$ cat src/rtl/axi_light_arbiter.sv
// Round-robin arbiter that shares one AXI-light slave port among N_MASTERS masters.
// Only one transaction is in flight; AW/W/B or AR/R are routed to the grantee only.
module axi_light_arbiter #(
  parameter int N_MASTERS = 2,
  parameter int ID_W      = (N_MASTERS > 1) ? $clog2(N_MASTERS) : 1,
  parameter int ADDR_W    = 32,
  parameter int DATA_W    = 32
) (
  input  logic                            clk,
  input  logic                            res,
  input  logic [N_MASTERS-1:0]            m_awvalid,
  output logic [N_MASTERS-1:0]            m_awready,
  input  logic [N_MASTERS*ADDR_W-1:0]     m_awaddr,
  input  logic [N_MASTERS-1:0]            m_wvalid,
  output logic [N_MASTERS-1:0]            m_wready,
  input  logic [N_MASTERS*DATA_W-1:0]     m_wdata,
  input  logic [N_MASTERS*(DATA_W/8)-1:0] m_wstrb,
  output logic [N_MASTERS-1:0]            m_bvalid,
  input  logic [N_MASTERS-1:0]            m_bready,
  input  logic [N_MASTERS-1:0]            m_arvalid,
  output logic [N_MASTERS-1:0]            m_arready,
  input  logic [N_MASTERS*ADDR_W-1:0]     m_araddr,
  output logic [N_MASTERS-1:0]            m_rvalid,
  input  logic [N_MASTERS-1:0]            m_rready,
  output logic [DATA_W-1:0]               m_rdata,
  output logic                            s_awvalid,
  input  logic                            s_awready,
  output logic [ADDR_W-1:0]               s_awaddr,
  output logic                            s_wvalid,
  input  logic                            s_wready,
  output logic [DATA_W-1:0]               s_wdata,
  output logic [DATA_W/8-1:0]             s_wstrb,
  input  logic                            s_bvalid,
  output logic                            s_bready,
  output logic                            s_arvalid,
  input  logic                            s_arready,
  output logic [ADDR_W-1:0]               s_araddr,
  input  logic                            s_rvalid,
  output logic                            s_rready,
  input  logic [DATA_W-1:0]               s_rdata,
  output logic [ID_W-1:0]                 grant_id,
  output logic                            busy
);

  localparam int STRB_W = DATA_W / 8;

  typedef enum logic [2:0] {
    ST_IDLE    = 3'd0,
    ST_WRITE   = 3'd1,
    ST_WR_RESP = 3'd2,
    ST_READ    = 3'd3,
    ST_RD_RESP = 3'd4
  } state_t;

  state_t              state_r;
  state_t              route_state_s;
  logic [ID_W-1:0]     rr_ptr_r;
  logic [ID_W-1:0]     grant_id_r;
  logic                busy_r;
  logic                aw_done_r;
  logic                w_done_r;
  logic [N_MASTERS-1:0] req_s;
  logic [ID_W:0]       pick_s;
  logic [ID_W-1:0]     winner_s;
  logic                found_s;
  logic                aw_hs_s;
  logic                w_hs_s;
  logic                b_hs_s;
  logic                ar_hs_s;
  logic                r_hs_s;

  // Returns {found, index}: first requester after ptr, wrapping modulo N_MASTERS.
  function automatic logic [ID_W:0] rr_pick(input logic [N_MASTERS-1:0] req,
                                            input logic [ID_W-1:0]      ptr);
    logic [ID_W:0]   result;
    logic [ID_W-1:0] sel;
    int              idx;
    result = {(ID_W+1){1'b0}};
    // Walk from the farthest offset down so the nearest requester is written last.
    for (int k = N_MASTERS; k >= 1; k--) begin
      idx = (int'(ptr) + k) % N_MASTERS;
      sel = ID_W'(idx);
      if (req[sel]) begin
        result = {1'b1, sel};
      end else begin
        result = result;
      end
    end
    return result;
  endfunction

  assign req_s    = m_awvalid | m_arvalid;
  assign pick_s   = rr_pick(req_s, rr_ptr_r);
  assign found_s  = pick_s[ID_W];
  assign winner_s = pick_s[ID_W-1:0];

  // Reset forces the routing view to IDLE so every valid/ready is low while res is high.
  assign route_state_s = res ? ST_IDLE : state_r;

  assign s_awaddr = m_awaddr[grant_id_r*ADDR_W +: ADDR_W];
  assign s_araddr = m_araddr[grant_id_r*ADDR_W +: ADDR_W];
  assign s_wdata  = m_wdata[grant_id_r*DATA_W +: DATA_W];
  assign s_wstrb  = m_wstrb[grant_id_r*STRB_W +: STRB_W];
  assign m_rdata  = s_rdata;

  assign aw_hs_s = s_awvalid & s_awready;
  assign w_hs_s  = s_wvalid & s_wready;
  assign b_hs_s  = s_bvalid & s_bready;
  assign ar_hs_s = s_arvalid & s_arready;
  assign r_hs_s  = s_rvalid & s_rready;

  assign grant_id = grant_id_r;
  assign busy     = busy_r;

  // Handshake routing between the granted master and the slave port.
  always_comb begin
    m_awready = {N_MASTERS{1'b0}};
    m_wready  = {N_MASTERS{1'b0}};
    m_bvalid  = {N_MASTERS{1'b0}};
    m_arready = {N_MASTERS{1'b0}};
    m_rvalid  = {N_MASTERS{1'b0}};
    s_awvalid = 1'b0;
    s_wvalid  = 1'b0;
    s_bready  = 1'b0;
    s_arvalid = 1'b0;
    s_rready  = 1'b0;
    case (route_state_s)
      ST_WRITE: begin
        s_awvalid             = m_awvalid[grant_id_r] & ~aw_done_r;
        m_awready[grant_id_r] = s_awready & ~aw_done_r;
        s_wvalid              = m_wvalid[grant_id_r] & ~w_done_r;
        m_wready[grant_id_r]  = s_wready & ~w_done_r;
      end
      ST_WR_RESP: begin
        m_bvalid[grant_id_r] = s_bvalid;
        s_bready             = m_bready[grant_id_r];
      end
      ST_READ: begin
        s_arvalid             = m_arvalid[grant_id_r];
        m_arready[grant_id_r] = s_arready;
      end
      ST_RD_RESP: begin
        m_rvalid[grant_id_r] = s_rvalid;
        s_rready             = m_rready[grant_id_r];
      end
      default: begin
        s_awvalid = 1'b0;
      end
    endcase
  end

  // Transaction sequencer: grant, address/data phases, response, back to IDLE.
  always_ff @(posedge clk) begin
    if (res) begin
      state_r    <= ST_IDLE;
      rr_ptr_r   <= ID_W'(N_MASTERS - 1);
      grant_id_r <= {ID_W{1'b0}};
      busy_r     <= 1'b0;
      aw_done_r  <= 1'b0;
      w_done_r   <= 1'b0;
    end else begin
      case (state_r)
        ST_IDLE: begin
          if (found_s) begin
            grant_id_r <= winner_s;
            rr_ptr_r   <= winner_s;
            busy_r     <= 1'b1;
            state_r    <= m_awvalid[winner_s] ? ST_WRITE : ST_READ;
          end
        end
        ST_WRITE: begin
          // AW and W may finish in either order or together; leave once both are done.
          if ((aw_done_r | aw_hs_s) & (w_done_r | w_hs_s)) begin
            aw_done_r <= 1'b0;
            w_done_r  <= 1'b0;
            state_r   <= ST_WR_RESP;
          end else begin
            aw_done_r <= aw_done_r | aw_hs_s;
            w_done_r  <= w_done_r | w_hs_s;
          end
        end
        ST_WR_RESP: begin
          if (b_hs_s) begin
            busy_r  <= 1'b0;
            state_r <= ST_IDLE;
          end
        end
        ST_READ: begin
          if (ar_hs_s) begin
            state_r <= ST_RD_RESP;
          end
        end
        ST_RD_RESP: begin
          if (r_hs_s) begin
            busy_r  <= 1'b0;
            state_r <= ST_IDLE;
          end
        end
        default: begin
          state_r   <= ST_IDLE;
          busy_r    <= 1'b0;
          aw_done_r <= 1'b0;
          w_done_r  <= 1'b0;
        end
      endcase
    end
  end

endmodule

$ cat config.mk
export PLATFORM = asap7
export DESIGN_NAME = axi_light_arbiter
export DESIGN_NICKNAME = d
export VERILOG_FILES = /design/src/rtl/axi_light_arbiter.sv
export SDC_FILE = /design/constraint.sdc
export NUM_CORES = 1
export LEC_CHECK = 0
export BUFFER_PORTS_ARGS = -buffer_cell BUFx2_ASAP7_75t_R
export CELL_PAD_IN_SITES_DETAIL_PLACEMENT = 0
export CELL_PAD_IN_SITES_GLOBAL_PLACEMENT = 2
export CORE_ASPECT_RATIO = 0.75
export CORE_UTILIZATION = 13
export CORNER = TC
export DETAILED_ROUTE_END_ITERATION = 12
export HOLD_SLACK_MARGIN = 6.0
export PLACE_DENSITY = 0.81
export SYNTH_ARGS = -nofsm -noshare
export SYNTH_HDL_FRONTEND = slang
export SYNTH_SLANG_ARGS = --single-unit
$ cat constraint.sdc
# times in ps, capacitances in fF
create_clock -name clk -period 318 [get_ports clk]
set_input_delay 31.8 -clock clk [delete_from_list [all_inputs] [get_ports clk]]
set_output_delay 31.8 -clock clk [all_outputs]
set_load 0.5 [all_outputs]
### Word-level counts from Yosys, hierarchy flattened

Cells that the tools add are included.

* add/sub/neg operators: 2
* $lt $le $gt $ge: 5
* equality and inequality tests: 13
* shift-type cells: 4
* multiplexer cells: 46
* bitwise operators: 21
* reduce and logical (&&, ||, !) cells: 7

Operators by type and width (number)
* $shiftx 64x7->32: 3
* $mux 1: 27
* $mux 3: 6
* $mux 2: 8
* $pmux 3 s5: 1
* $eq 3x2->1 const B: 4
* $and 1x1->1: 10
* $and 2x2->2: 5
* $ne 2x2->1 const B: 5
* $lt 1x2->1 const B: 4
* $shiftx 8x4->4: 1
* $eq 3x1->1 const B: 2
* $eq 3x3->1 const B: 2
* $reduce_and 5->1: 1
* $pmux 1 s2: 2
* $pmux 1 s4: 1
* $reduce_and 4->1: 1
* $reduce_or 4->1: 1
* $logic_not 3->1: 1
* $not 1->1: 3
* $add 1x1->1 const B: 2
* $or 1x1->1: 2
* $or 2x2->2: 1
* $reduce_and 2->1: 1
* 4 further kinds: 4

* register bits: 8
* input port bits: 249
* word-level logic and storage cells: 104

### Logic depth before layout (Yosys ltp)

Gate-level depths: netlist (run 1).

* depth after elaboration: 10
* depth in mapped cells: 7

### Worst setup path before layout (run 1)

No wires, ideal clock.

* path kind: register to register
* start: register grant_id_r (netlist: grant_id)
* end: register state_r[1]
* arrival: 243.4 ps
* data required time: 297.3 ps
* path slack: 54.0 ps
* cell stages (with the launch flop): 8
* buffers on the path: 1
* clock period less this slack: 264.0 ps
* cells stage by stage: DFFHQNx1 > BUFx6f > AND2x2 > AO21x2 > AO21x1 > OA211x2 > OA211x2 > AOI21x1

* word-level cells in the longest chain between the ends: 9
* elaborated cells on any way between the ends: 30

RTL lines
* start, declared: line 58 `logic [ID_W-1:0] grant_id_r;`
* start signal, assigned: line 157 `grant_id_r <= {ID_W{1'b0}};`
* start signal, assigned: line 165 `grant_id_r <= winner_s;`
* $mux 1, on equally long branches (2 in series): line 129, 131
* $and 1x1->1, on equally long branches: line 129, 131
* $mux 1: line 127 `case (route_state_s)`
* $and 1x1->1, on equally long branches: line 106, 107
* $or 1x1->1: line 173 `if ((aw_done_r | aw_hs_s) & (w_done_r | w_hs_s)) begin`
* $and 1x1->1: line 173
* $ne 2x2->1 (no source line)
* $reduce_and 5->1 (no source line) (*)
* end signal, assigned: line 168 `state_r <= m_awvalid[winner_s] ? ST_WRITE : ST_READ;`
* end, declared: line 55 `state_t state_r;`

Every way passes the cells marked *; elsewhere a longest branch is shown, timed or not. The select of a mux whose other input is x is not followed.
A chain may end at the register's enable or synchronous reset.

### Final worst setup path (run 1)

* start: register state_r[2]
* end: output port m_arready[1]

* word-level cells in the longest chain between the ends: 3

RTL lines
* $mux 3: line 98 `assign route_state_s = res ? ST_IDLE : state_r;`
* $eq 3x2->1: line 127
* $mux 2: line 127
* end, declared: line 21 `output logic [N_MASTERS-1:0] m_arready,`

Every way passes these cells.

==> results.cfg, run 1 <==
[floorplan]
rows = 50
die_area_um2 = 318.0
start_util_pct = 13.23
pin_count = 398
fp.dieW_um = 20.26
die_y_um = 15.70
core-area_um2 = 245.7

[synth]
synthTopCellsByArea = AND2x2 (31%), AO21x1 (29%), BUFx2 (12%)
syn_avg_cell_area_um2 = 0.09082
synth-compound-area-share_pct = 35.56
synth_warnings = 1
synth_area_leader_cell = AND2x2
seq_area_frac_synth_pct = 7.175
synthSimpleGateAreaFrac_pct = 41.61
syn-cell-area_um2 = 32.51
synth_fa_ha_area_share_pct = 0
synth_comb_area_leader = simple AND/OR/NAND/NOR gates
synth_cell_types = 21
syn_nets = 607
synth_top_area_share_pct = 30.67
syn_inst = 358
ys_ff_latch = 8
yosys.area_share.xor_xnor_pct = 0

[detailed_routing]
vias = 4320
first_pass_iters = 3
drt_iter0_markers = 70
drc = 0
routed_wl_um = 1550
drtAntennaViolNets = 0
via_per_inst = 5.799
wl_per_cell_um = 2.081

[finish]
antenna_cells = 0
drive_above_1_share_pct = 74.26
layout_commonest_cell = BUFx2
final_cell_mix = BUFx2 (334), AND2x2 (114), AO21x1 (107)
synthToLayoutAreaGrowth_pct = 73.77
final_nets = 895
design_area_um2 = 56.50
layout.cells.non_filler = 745

[setup_path]
crit_arrival_ps = 274
path_max_fanout = 7
critPathLaunchType = register
required_ps = 286
path_class = register to output port
rr_worst_depth = 6
critical_path.endpoint_type = output port

[grt]
overflow = 0
grt_pass1_wl_um = 2237
grt_pass1_vias = 4325
grt_util_all_layers_pct = 5.534
grt_max_degree = 55

[placed_design]
dp.cells = 741
dpl-instance-area_um2 = 56.06
hpwl_um = 1383
gp_congestion = 0.5842
io_buffers = 333

[cts]
h-tree-depth = 1
insertion_delay_ps = 48
cts_tree = done
numCtsBuffers = 3
clock_path_buffers = 2
cts_root_buf = BUFx4
clkTransAtPathRegs_ps = 14
clock-sinks = 8

[hold_path]
hold_path.class = primary input to register
hold_path_depth = 3

[power]
clkPwrFrac_pct = 5.5
switching_power_uw = 224.4
vdd_drop_max_mv = 2.355
internal_power_uw = 363.4
powerDensity_nw_per_um2 = 10410
leakagePower_nw = 49.16
p_seq_share_pct = 10.4
combinationalPowerShare_pct = 84.1
sw_frac_of_total_pct = 38.17

[timing]
final.min_clock_period_ps = 305.9
holdWs_ps = 25.55
worst_pin_slew_ps = 108.1
slew_viol_final = 0
max_freq_mhz = 3269
fin_skew_ps = 2.339
hold_viol_final = 0
setup-tns-final_ps = 0
slew_headroom_pct = 66.21
timing.final.crit_share_pct = 96.18
rsz0062_at_grt = false
setup_viol = 0

[job]
maxCapViolations = 0

[run_status]
status = completed
[Yosys cell counts]
cell type	count
OR2x2	3
BUFx2	55
NAND2x1	4
AND3x1	9
AND2x2	114
BUFx3	3
OA33x2	1
OR3x1	5
OR4x1	3
OA21x2	6
AOI21x1	6
AO21x1	107
AND5x1	4
OA22x2	2
BUFx6f	2
NOR3x1	1
OA211x2	3
NOR2x1	9
DFFHQNx1	8
INVx1	12
AO21x2	1
[path summary, 6_finish.rpt]
check                     startpoint                       to  slack, ps
min                              res    grant_id$_SDFFE_PP0P_         26
max          state_r[2]$_SDFFE_PP0P_             m_arready[1]         12
min reg2reg        busy$_SDFFE_PP0P_        busy$_SDFFE_PP0P_         73
max reg2reg    grant_id$_SDFFE_PP0P_  state_r[1]$_SDFFE_PP0P_         41
[kinds of logic after synthesis]
| kind of cell | count (synthesis) |
|---|---|
| compound gates | 126 |
| simple gates | 152 |
| buf+inv | 72 |
| flops | 8 |
[layer usage]
layer / up-vias / GRT usage, % / wire [µm]
M1: 1742 / - / -
M2: 1948 / 10.81 / 530
M3: 411 / 8.389 / 520
M4: 181 / 4.560 / 292
M5: 36 / 3.507 / 181
M6: 2 / 0.9138 / 25
M7: - / 0 / 0
[stage by stage]
stage	utilization (%)	power [mW]	worst slack, ps
global placement	22.82	0.5648	39.94
floorplan	-	0.3920	53.99
global route	23.00	0.6194	0.9983
finish	23.00	0.5879	12.14
detailed placement	22.82	0.5610	35.81
CTS	22.98	0.5938	1.188
[timing repair]
item,in CTS,in global routing
setup buffers,0,0
gates resized for setup,1,3
setup endpoints to repair,1,71
pin swaps,0,0
hold buffers,0,0
[sequential cells by signal, summed over array words and instances (netlist names)]
name	count
aw_done_r	1
busy	1
grant_id	1
rr_ptr_r	1
state_r	3
w_done_r	1
[final cells by class]
type / count / area [µm²]
Sequential cell: 8 / 2.347
Multi-Input combinational cell: 278 / 25.09
Inverter: 12 / 0.5540
Fill cell: 1151 / 189.2
Timing Repair Buffer: 343 / 25.21
Tap cell: 100 / 2.916
Clock buffer: 4 / 0.3791
[worst max-delay path: stages, from the launching register on]
cell	delay [ps]
DFFHQNx1	73
BUFx3	35
INVx1	15
OR3x1	34
NOR2x1	23
AND3x1	28
BUFx2	19
[power groups by stage]
stage	combinational [mW]	clock, mW	sequential [mW]
after global placement	0.503	0	0.0622
after detailed placement	0.498	0	0.0626
after floorplan	0.338	0	0.0545
final	0.494	0.0323	0.0614
after CTS	0.500	0.0322	0.0615
after global routing	0.523	0.0339	0.0626
Note: power is estimated with default switching activity, not from simulation.
==> run 2, diff against run 1 <==
--- a/config.mk
+++ b/config.mk
@@ -13,7 +13,7 @@
 export CORNER = TC
 export DETAILED_ROUTE_END_ITERATION = 12
 export HOLD_SLACK_MARGIN = 6.0
-export PLACE_DENSITY = 0.81
+export PLACE_DENSITY_LB_ADDON = 0.1
 export SYNTH_ARGS = -nofsm -noshare
 export SYNTH_HDL_FRONTEND = slang
 export SYNTH_SLANG_ARGS = --single-unit
==> results.cfg, run 2 (synthesis gave the netlist of run 1 again) <==
[run_status]
status = completed

[setup_path]
required_ps = 286
path_class = register to output port
critical_path_buf_inv_count = 3
cpPeakStageDelay_ps = 76
crit_arrival_ps = 274
cpLargestDelayFamily = buffers and inverters
critPathLaunchType = register
cp_slowest_cell = DFFHQNx2
critical_path.endpoint_type = output port
cp_cell_sequence = INVx3 -> BUFx8 -> AO21x1 -> BUFx2
path_max_fanout = 81

[timing]
slew_headroom_pct = 66.25
timing.final.crit_share_pct = 96.02
holdWs_ps = 32.32
rsz0062_at_grt = false
final.min_clock_period_ps = 305.3
slew_viol_final = 0
setup_viol = 0
fin_skew_ps = 1.844
setup-tns-final_ps = 0
max_freq_mhz = 3275
hold_viol_final = 0
worst_pin_slew_ps = 108.0

[floorplan]
die_area_um2 = 318.0
fp.dieW_um = 20.26
core-area_um2 = 245.7
rows = 50
start_util_pct = 13.23
pin_count = 398
die_y_um = 15.70

[placed_design]
gp_congestion = 0.5902
io_buffers = 333
hpwl_um = 1579

[detailed_routing]
routed-wl-m4_um = 227
route.m3.wl_um = 680
vias = 4412
drt_iter0_markers = 56
drc = 0
first_pass_iters = 4
via_per_inst = 5.914
drtAntennaViolNets = 0
wl_per_cell_um = 2.422
routed_wl_um = 1807
drt-m2-wl_um = 572

[cts]
clock_path_buffers = 2
h-tree-depth = 1
cts_tree = done
cts_root_buf = BUFx4
cts_hold_buf = 0
insertion_delay_ps = 47
numCtsBuffers = 3
clock-sinks = 8
clkTransAtPathRegs_ps = 14

[finish]
largest_register_ffs = 3
synthToLayoutAreaGrowth_pct = 74.31
fillCellCount = 1259
final_cell_mix = BUFx2 (334), AND2x2 (114), AO21x1 (107)
top_register = state_r
layout_commonest_cell = BUFx2
final_nets = 896
antenna_cells = 0
drive_above_1_share_pct = 74.30

[grt]
grt_pass1_wl_um = 2505
grt_util_all_layers_pct = 6.411
grt_pass1_vias = 4394
overflow = 0
grt_max_degree = 82

[power]
vdd_drop_max_mv = 2.157
leakagePower_nw = 49.60
powerDensity_nw_per_um2 = 10450

[job]
maxCapViolations = 0

[hold_path]
hold_path.class = primary input to register
run 2: routing by layer:
layer / GRT usage [%] / part of all wire (%) / vias up
M5: 6.416 / 18 / 16
M6: 0.1391 / 0.11 / 2
M2: 11.27 / 32 / 1989
M1: - / - / 1744
M3: 10.99 / 38 / 387
M7: 0 / 0 / -
M4: 3.380 / 13 / 274
run 2: final cells by class:
class / count / area, µm² / area share, %
multi-input combinational: 278 / 25.09 / 44.28
tap: 100 / 2.916 / 5.145
inverter: 12 / 0.5540 / 0.9776
sequential: 8 / 2.347 / 4.142
timing repair buffer: 344 / 25.38 / 44.79
clock buffer: 4 / 0.3791 / 0.6689
run 2: worst min-delay path, delay by kind of cell:
kind	cells	cell delay, ps
buffers and inverters	1	22
AOI/OAI and AO/OA	2	38
run 2: path summary, 6_finish.rpt:
kind | startpoint | to | slack, ps | cells after the start
worst max-delay path | grant_id$_SDFFE_PP0P_ | s_araddr[8] | 13 | 4
worst min-delay path | res | state_r[1]$_SDFFE_PP0P_ | 32 | 3
worst max register to register | grant_id$_SDFFE_PP0P_ | state_r[1]$_SDFFE_PP0P_ | 29 | 7
worst min register to register | busy$_SDFFE_PP0P_ | busy$_SDFFE_PP0P_ | 74 | 2
run 2: per-stage QoR:
step	instance area (µm²)	setup WS [ps]	power, mW	util, %	instances
CTS	56.38	4.375	0.5966	22.95	743
floorplan	32.51	53.99	0.3920	-	358
global route	56.67	1.567	0.6248	23.07	746
detailed placement	55.94	26.48	0.5653	22.77	739
finish	56.67	12.65	0.5922	23.07	746
global placement	55.94	26.41	0.5709	22.77	739
run 2: timing repair:
item | 4_1_cts | 5_1_grt
setup endpoints to repair | 80 | 67
setup buffers | 0 | 3
cloned | 0 | 0
resized for setup | 4 | 1
run 2: report_power, final:
part | total (mW) | switching, mW | internal (mW) | leakage (nW)
sequential | 0.0623 | 0.0154 | 0.0469 | 1.84
combinational | 0.499 | 0.200 | 0.298 | 47.3
clock | 0.0311 | 0.0112 | 0.0199 | 0.426
==> run 3, diff against run 2 <==
==> config.mk (replaced) <==
export PLATFORM = asap7
export DESIGN_NAME = axi_light_arbiter
export DESIGN_NICKNAME = d
export VERILOG_FILES = /design/src/rtl/axi_light_arbiter.sv
export SDC_FILE = /design/constraint.sdc
export NUM_CORES = 1
export LEC_CHECK = 0
export BUFFER_PORTS_ARGS = -buffer_cell BUFx2_ASAP7_75t_R
export CORE_AREA = 1 1 12.8 13
export CORNER = TC
export DETAILED_ROUTE_END_ITERATION = 12
export DIE_AREA = 0 0 13.8 14
export HOLD_SLACK_MARGIN = 6.0
export PLACE_DENSITY = 0.65
export SYNTH_ARGS = -nofsm -noshare
export SYNTH_HDL_FRONTEND = slang
export SYNTH_SLANG_ARGS = --single-unit
==> results.cfg, run 3 (synthesis gave the netlist of run 1 again) <==
[cts]
numCtsBuffers = 3
postCtsSetupBuffers = 0
cts_root_buf = BUFx4
clkTransAtPathRegs_ps = 15
clock_path_buffers = 2
clock-sinks = 8
h-tree-depth = 1
cts_tree = done
insertion_delay_ps = 48
cts_resized = 4
cts_hold_buf = 0

[detailed_routing]
drc = 0
vias = 4582
drtAntennaViolNets = 0
routed-wl-m4_um = 231
drt-m2-wl_um = 456
route.m3.wl_um = 608
routed_wl_um = 1508
first_pass_iters = 4
drt_iter0_markers = 142
wl_per_cell_um = 2.066
via_per_inst = 6.277

[floorplan]
pin_count = 398
die_area_um2 = 193.2
core-area_um2 = 139.9
die_y_um = 14
fp.dieW_um = 13.80
start_util_pct = 23.25
rows = 44

[power]
vdd_drop_max_mv = 2.413
power.total_uw = 586.9
leakagePower_nw = 49.01
powerDensity_nw_per_um2 = 10490

[finish]
synthToLayoutAreaGrowth_pct = 72.15
top_register = state_r
layout.cells.non_filler = 730
design_area_um2 = 55.97
layout_commonest_cell = BUFx2
antenna_cells = 0
fillCellCount = 733
finalCoreUtilization_pct = 40.02
final_cell_mix = BUFx2 (334), AND2x2 (114), AO21x1 (107)
largest_register_ffs = 3
drive_above_1_share_pct = 74.14
final_nets = 892

[timing]
slew_headroom_pct = 67.41
fin_skew_ps = 1.870
timing.final.crit_share_pct = 98.82
setup-tns-final_ps = 0
max_freq_mhz = 3182
setup_viol = 0
rsz0062_at_grt = false
worst_pin_slew_ps = 104.3
hold_viol_final = 0
slew_viol_final = 0
fin_ws_ps = 3.750
final.min_clock_period_ps = 314.3
holdWs_ps = 17.08

[job]
maxCapViolations = 0

[placed_design]
hpwl_um = 1314
dpl-instance-area_um2 = 55.45
io_buffers = 333
dp.cells = 726
gp_congestion = 0.6617
place_ws_ps = 36.62

[setup_path]
crit_arrival_ps = 282
required_ps = 286
critPathLaunchType = register
critical_path.endpoint_type = output port
path_class = register to output port
path_max_fanout = 47

[grt]
grt_max_degree = 62
grt_util_all_layers_pct = 8.787
grt_pass1_wl_um = 2213
grt_pass1_vias = 4483
overflow = 0

[run_status]
status = completed

[hold_path]
hold_path.class = primary input to register
run 3: cell count changes in the layout (fill, tap and decap cells not counted), sizes merged:
cell,previous run,this run
BUF,348,344
run 3: area by class of cell:
cell class / instances / area [µm²] / share of cell area (%)
Multi-Input combinational cell: 278 / 25.09 / 44.83
Inverter: 12 / 0.5540 / 0.9898
Tap cell: 88 / 2.566 / 4.585
Clock buffer: 4 / 0.3791 / 0.6773
Timing Repair Buffer: 340 / 25.03 / 44.73
Sequential cell: 8 / 2.347 / 4.194
run 3: path summary, 6_finish.rpt:
path	cells after the start	endpoint	startpoint	slack, ps
worst max register to register	6	state_r[0]$_SDFFE_PP0P_	state_r[1]$_SDFFE_PP0P_	36
worst min register to register	2	busy$_SDFFE_PP0P_	busy$_SDFFE_PP0P_	73
worst max-delay path	4	s_wstrb[3]	grant_id$_SDFFE_PP0P_	4
worst min-delay path	2	aw_done_r$_SDFFE_PP0N_	res	17
run 3: worst max-delay path, cell delays in order (launching register included):
cell	delay, ps
DFFHQNx2	79
INVx3	27
BUFx5	41
AO21x1	40
BUFx2	21
run 3: routing by layer:
metal / global-route usage [%] / part of all wire (%)
M6: 0.6279 / 0.66
M5: 6.117 / 13
M2: 16.79 / 30
M3: 15.79 / 40
M7: 0 / 0
M4: 4.493 / 15
run 3: power breakdown:
| part | total, mW | internal [mW] | leakage, nW | switching, mW |
|---|---|---|---|---|
| logic | 0.492 | 0.295 | 46.7 | 0.198 |
| clock network | 0.0321 | 0.0199 | 0.426 | 0.0122 |
| registers | 0.0625 | 0.0469 | 1.84 | 0.0156 |
